### src/rtl/display_arbiter.sv
// display_arbiter: round-robin owner of the four-digit display with a minimum tenure.
// The owner's 16-bit word is registered onto digit3..digit0. IDLE_VALUE is shown when
// nobody owns the display.
module display_arbiter #(
  parameter int unsigned HOLD_CYCLES = 50_000_000,
  parameter logic [15:0] IDLE_VALUE  = 16'h0000
) (
  input  logic        clk_100MHz,
  input  logic        reset,
  input  logic        req0,
  input  logic        req1,
  input  logic        req2,
  input  logic [15:0] val0,
  input  logic [15:0] val1,
  input  logic [15:0] val2,
  output logic [2:0]  grant,
  output logic        busy,
  output logic [3:0]  digit3,
  output logic [3:0]  digit2,
  output logic [3:0]  digit1,
  output logic [3:0]  digit0
);

  // 64-bit sum so HOLD_CYCLES = 2^32-1 does not wrap before $clog2.
  localparam int unsigned CntW = $clog2(64'(HOLD_CYCLES) + 64'd1);
  localparam logic [CntW-1:0] CntReload = CntW'(HOLD_CYCLES - 1);

  typedef enum logic [0:0] {StIdle, StHold} state_e;

  state_e          state_q, state_d;
  logic [1:0]      last_q, last_d;
  logic [CntW-1:0] cnt_q, cnt_d;
  logic [2:0]      grant_q, grant_d;
  logic [15:0]     word_q, word_d;

  logic [2:0]  reqs;
  logic [15:0] vals [3];

  assign reqs    = {req2, req1, req0};
  assign vals[0] = val0;
  assign vals[1] = val1;
  assign vals[2] = val2;

  function automatic logic [2:0] onehot(input logic [1:0] idx);
    case (idx)
      2'd0:    onehot = 3'b001;
      2'd1:    onehot = 3'b010;
      2'd2:    onehot = 3'b100;
      default: onehot = 3'b000;
    endcase
  endfunction

  // Round-robin candidates after the most recent owner: last+1 then last+2 (mod 3).
  logic [1:0] nxt1, nxt2, other_idx, full_idx;
  logic       other_hit, any_hit;

  // Candidate ordering and pick: "other" excludes last (the owner while in HOLD).
  always_comb begin
    nxt1 = 2'd0;
    nxt2 = 2'd1;
    unique case (last_q)
      2'd0: begin
        nxt1 = 2'd1;
        nxt2 = 2'd2;
      end
      2'd1: begin
        nxt1 = 2'd2;
        nxt2 = 2'd0;
      end
      default: begin
        nxt1 = 2'd0;
        nxt2 = 2'd1;
      end
    endcase
    other_hit = reqs[nxt1] | reqs[nxt2];
    other_idx = reqs[nxt1] ? nxt1 : nxt2;
    any_hit   = other_hit | reqs[last_q];
    full_idx  = other_hit ? other_idx : last_q;
  end

  // Next-state: grant on request, hold for the tenure, decide when the counter hits zero.
  always_comb begin
    state_d = state_q;
    last_d  = last_q;
    cnt_d   = cnt_q;
    grant_d = grant_q;
    word_d  = word_q;
    unique case (state_q)
      StIdle: begin
        if (any_hit) begin
          state_d = StHold;
          last_d  = full_idx;
          cnt_d   = CntReload;
          grant_d = onehot(full_idx);
          word_d  = vals[full_idx];
        end
      end
      StHold: begin
        if (cnt_q != '0) begin
          cnt_d = cnt_q - CntW'(1);
          // Owner dropping req early freezes the digits but keeps the grant.
          if (reqs[last_q]) word_d = vals[last_q];
        end else if (other_hit) begin
          last_d  = other_idx;
          cnt_d   = CntReload;
          grant_d = onehot(other_idx);
          word_d  = vals[other_idx];
        end else if (reqs[last_q]) begin
          word_d = vals[last_q];
        end else begin
          state_d = StIdle;
          grant_d = 3'b000;
          word_d  = IDLE_VALUE;
        end
      end
      default: begin
        state_d = StIdle;
        grant_d = 3'b000;
        word_d  = IDLE_VALUE;
      end
    endcase
  end

  // State register with synchronous reset; last=2 makes requester 0 win first.
  always_ff @(posedge clk_100MHz) begin
    if (reset) begin
      state_q <= StIdle;
      last_q  <= 2'd2;
      cnt_q   <= '0;
      grant_q <= 3'b000;
      word_q  <= IDLE_VALUE;
    end else begin
      state_q <= state_d;
      last_q  <= last_d;
      cnt_q   <= cnt_d;
      grant_q <= grant_d;
      word_q  <= word_d;
    end
  end

  assign grant  = grant_q;
  assign busy   = (state_q == StHold);
  assign digit3 = word_q[15:12];
  assign digit2 = word_q[11:8];
  assign digit1 = word_q[7:4];
  assign digit0 = word_q[3:0];

endmodule

### config.mk
export PLATFORM = asap7
export DESIGN_NAME = display_arbiter
export DESIGN_NICKNAME = d
export VERILOG_FILES = /design/src/rtl/display_arbiter.sv
export SDC_FILE = /design/constraint.sdc
export NUM_CORES = 1
export LEC_CHECK = 0
export ABC_AREA = 0
export BUFFER_PORTS_ARGS = -buffer_cell BUFx2_ASAP7_75t_R
export CORE_MARGIN = 1
export CORE_UTILIZATION = 35
export CORNER = BC
export CTS_CLUSTER_SIZE = 25
export DETAILED_ROUTE_END_ITERATION = 6
export GPL_TIMING_DRIVEN = 0
export PLACE_DENSITY = 0.61
export SLEW_MARGIN = 30
export SYNTH_ARGS = -nofsm -noshare
export SYNTH_HDL_FRONTEND = slang
export SYNTH_SLANG_ARGS = --single-unit
### constraint.sdc
# times in ps, capacitances in fF
create_clock -name clk_100MHz -period 245 [get_ports clk_100MHz]
set_input_delay 0 -clock clk_100MHz [delete_from_list [all_inputs] [get_ports clk_100MHz]]
set_output_delay 0 -clock clk_100MHz [all_outputs]
set_load 10 [all_outputs]
# After elaboration in Yosys (flattened, before gate mapping)
# Cells that the tools add are included.
# word_totals
ram_bits	0
ff_bits	48
out_inout_bits	20
mem_count	0
rom_bits	0
latchBits	0
# classes
bitwise_logic	6
n_mux	44
reduce_logical	8
div_mod_pow	0
order_cmp	6
eq_ne	10
shifts	0
add_sub_neg	1
n_mul	0
# op_table
op	n
2-to-1 mux 16 bit	11
binary-select mux 16 bit (select 2 bit)	3
2-to-1 mux 26 bit	3
case mux 26 bit (2 select lines)	1
case mux 16 bit (2 select lines)	1
nonzero test 26 bit	1
subtractor 26 x 1 -> 26 bit (second input constant)	1
case mux 3 bit (3 select lines)	2
2-to-1 mux 3 bit	4
case mux 2 bit (2 select lines)	3
greater-or-equal comparator 3 bit (second input constant)	3
less-than comparator 2 x 3 -> 1 bit (second input constant)	3
inverter 2 -> 3 bit	3
2-to-1 mux 2 bit	4
2-to-1 mux 1 bit	7
binary-select mux 1 bit (select 2 bit)	3
== test 2 x 1 -> 1 bit (second input constant)	3
zero test 2 bit	3
inequality test 3 bit (second input constant)	2
case mux 3 bit (2 select lines)	1
AND reduction 2 bit	3
== test 2 bit (second input constant)	2
inequality test 2 bit (second input constant)	2
inequality test 3 x 1 -> 1 bit (second input constant)	1
4 further kinds	5

# Longest topological paths before layout
# logic_depth
ltp_word	12
ltp_mapped	10
depth_no_buf	7

# Worst setup path before layout
# No wires, ideal clock.
# synth_timing
path_kind	register -> register
from	register cnt_q[2]
to	register word_q[1]
setup_time_ps	15.2
arrival_ps	214.7
path_stages_with_launch	8
synth_period_minus_slack_ps	229.9
setup_slack_ps	15.1
n_path_buf	0
cell_sequence	DFFHQNx1 AND5x2 AND3x1 AND3x1 AND3x4 OA21x2 OR4x1 OA211x2
# synth_between
elab_chain_cells	3
word_cells_on_any_way	5
classes_between	eq/ne (1); mux (2); reduce/logical (2)
# synth_lines
element	line_no	rtl
start: declaration	32	logic [CntW-1:0] cnt_q, cnt_d;
start signal: assignment	135	cnt_q <= cnt_d;
nonzero test 26 bit *	99	if (cnt_q != '0) begin
2-to-1 mux 16 bit / inequality test 3 bit (equally long branches)	n/a	
case mux 16 bit (2 select lines) / AND reduction 2 bit (equally long branches)	n/a	
end signal: assignment	137	word_q <= word_d;
end: declaration	34	logic [15:0] word_q, word_d;
# Mark *: on every way between the ends. The rest lies on a longest branch, timed or not.
# A chain may end at the register's enable or synchronous reset.

# Worst setup path after layout
# layout_timing
from	register cnt_q[21]
to	register word_q[8]
# Same word-level chain as after synthesis.

==> flow_summary.yaml <==
synth:
  yosysWarnings: 1
  avgSynthCellArea_um2: 0.1191
  synth_top_cell_by_area: "DFFHQNx1"
  postSynthCellCount: 513
  netlist_top_cells_area: "DFFHQNx1 23%, AO21x1 6.9%, OA21x2 6.3%, AND2x2 6.2%, OA211x2 5.3%"
  yosysTopAreaCellShare_pct: 22.91
  ys_seq_elements: 48
  synth_cell_type_count: 40
  syn_nets: 566
  seq_area_frac_synth_pct: 22.91
  synth_area_um2: 61.11
  ys.flop_type: "DFFHQNx1"
  async_reset_ff_share_pct: 0
die:
  die_w_um: 15.21
  die_h_um: 15.21
  dieArea_um2: 231.4
  rows: 48
  start_util_pct: 35.78
  io_pins: 73
  core_um2: 170.8
power_and_ir_drop:
  total_power_w: 0.001045
  ir_worst_vdd_uv: 3304
  p_int_w: 0.0006401
  switching_share_pct: 38.75
  pwr-share-seq_pct: 35.1
  p_clk_share_pct: 17.0
  p_switching_w: 0.0004050
  p_comb_share_pct: 47.9
  power_density_nw_per_um2: 14070
  leakage_nw: 47.76
sta:
  skew_ps: 4.842
  fin_crit_sh_pct: 98.57
  worst_slew_pin_slew_ps: 57.19
  relSlewSlack_pct: 82.13
  final-hold-violation-count: 0
  slew_viol_final: 0
  max_freq_mhz: 4141
  setup_viol: 0
  rsz0062_at_grt: "true"
  period_minus_slack_ps: 241.5
global_routing:
  grt_max_degree: 16
  grt_usage_pct: 9.426
  grt_pass1_wl_um: 2728
  grt_pass1_vias: 5245
  grt-ovfl-total: 0
worst_setup_path:
  end_kind: "flop"
  critPathMaxFanout: 6
  required_ps: 284
  startpoint_type: "flop"
  critPathKind: "flop to flop"
  arrival_ps: 281
finish:
  final_common_cell: "BUFx2"
  n_antenna_cell: 0
  drive_gt1_share_pct: 51.09
  final_cell_mix: "126 x BUFx2, 48 x AO21x1, 46 x DFFHQNx1"
  syn_to_final_growth_pct: 21.57
  final-instance-count-excl-fill: 740
  nNetsFinal: 696
routing:
  viasPerCell: 7.899
  wl_um: 1842
  drt_iter0_markers: 161
  vias: 5845
  drc: 0
  routedWlPerCell_um: 2.489
  final_antenna_net_count: 0
  dr.pass1.iters: 4
clock_tree:
  clock_path_buffers: 2
  clkTransAtPathRegs_ps: 23
  numCtsBuffers: 5
  clkLatencyLatePin_ps: 47
  h-tree-depth: 2
  cts_tree: "done"
  cts.sinks: 48
  root_buffer: "BUFx4"
job:
  max_cap_violations: 0
place:
  dpl.hpwl_um: 1368
  dp.cells: 680
  gp_congestion: 0.5887
  io_buffers: 71
worst_hold_path:
  timing.hold.worst.class: "input port to flop"
outcome:
  outcome: "finished, final reports clean"
## critical path, stage by stage (launching register included)
cell      delay, ps
DFFHQNx1         54
AND3x1           31
AND5x1           37
AND4x2           34
OR2x2            22
AO221x1          22
OR4x1            14
AND3x2           20
## state kept, by name, summed over array words and instances, names as in the netlist
register / cells
last_q: 2
busy: 1
word_q: 16
cnt_q: 26
grant: 3
## cell type report
cell class              instances  area, um^2
fillers                       923       96.48
multi-input cells             388       42.47
flip-flops and latches         48       14.03
repair buffers                124       9.317
plain buffers                  34       3.018
well taps                      96       2.799
inverters                      42       1.852
clock buffers                   6      0.6269
clock inverters                 2      0.1750
## synth_stat cells (13+ instances only)
cell and n:
BUFx2 22, OR3x1 22, OA211x2 28, AO21x1 48, AND4x1 15, AND2x2 43
DFFHQNx1 48, AO221x1 13, OA21x2 38, INVx1 42, AND3x1 35, NAND2x1 25
## metrics by stage
| stage | cell area [um^2] | setup TNS [ps] | setup slack, ps | utilization [%] | hold WS (ps) |
|---|---|---|---|---|---|
| 3_3_place_gp | 69.08 | -19.02 | -4.872 | 40.45 | 28.82 |
| 5_1_grt | 74.29 | -1.353 | -1.353 | 43.50 | 0.9028 |
| 2_1_floorplan | 61.10 | 0 | 15.14 | - | 11.25 |
| 4_1_cts | 72.42 | 0 | 0.7829 | 42.41 | 0.2140 |
| 6_report | 74.29 | 0 | 3.500 | 43.50 | 1.210 |
| 3_5_place_dp | 69.08 | -44.33 | -7.555 | 40.45 | 28.25 |
## final timing paths
| check | startpoint | to | slack [ps] | cells past startpoint |
|---|---|---|---|---|
| setup / recovery | cnt_q[21] | word_q[8] | 3 | 7 |
| hold / removal | val2[3] | word_q[3] | 1 | 4 |
| setup reg to reg | cnt_q[21] | word_q[8] | 3 | 7 |
| hold reg to reg | cnt_q[18] | cnt_q[18] | 42 | 1 |
## repair_timing
| action | CTS | global route |
|---|---|---|
| setup buffers | 2 | 17 |
| setup endpoints to repair | 11 | 24 |
| gates resized for setup | 5 | 8 |
| cloned | 0 | 1 |
| hold buffers | 32 | 1 |
| hold endpoints to repair | 14 | 1 |
| pin swaps | 1 | 7 |
## power by group through the flow
| stage | combinational, W | sequential [W] | clock, W |
|---|---|---|---|
| 2_1_floorplan | 0.000380 | 0.000374 | 0 |
| 3_3_place_gp | 0.000463 | 0.000378 | 0 |
| 3_5_place_dp | 0.000466 | 0.000378 | 0 |
| 4_1_cts | 0.000480 | 0.000368 | 0.000181 |
| 5_1_grt | 0.000516 | 0.000370 | 0.000189 |
| 6_report | 0.000500 | 0.000367 | 0.000177 |
## cells by family (layout without fill, tap and decap cells)
| kind of cell | after synthesis | in the layout | synth area share [%] |
|---|---|---|---|
| and+or+nand+nor | 191 | 191 | 30.66 |
| AOI/OAI and AO/OA | 187 | 187 | 35.81 |
| buffers and inverters | 77 | 208 | 7.874 |
| DFF | 48 | 48 | 22.91 |
| xor gates and xnor gates | 10 | 10 | 2.744 |
## metal layers
| layer | global-route usage [%] | wire (um) | up-vias |
|---|---|---|---|
| M3 | 18.62 | 866 | 487 |
| M2 | 22.11 | 696 | 3125 |
| M6 | 0 | 0 | 0 |
| M5 | 2.431 | 75 | 0 |
| M7 | 0 | 0 | - |
| M4 | 2.611 | 203 | 79 |
| M1 | - | - | 2154 |
(Power assumes the default switching activity.)
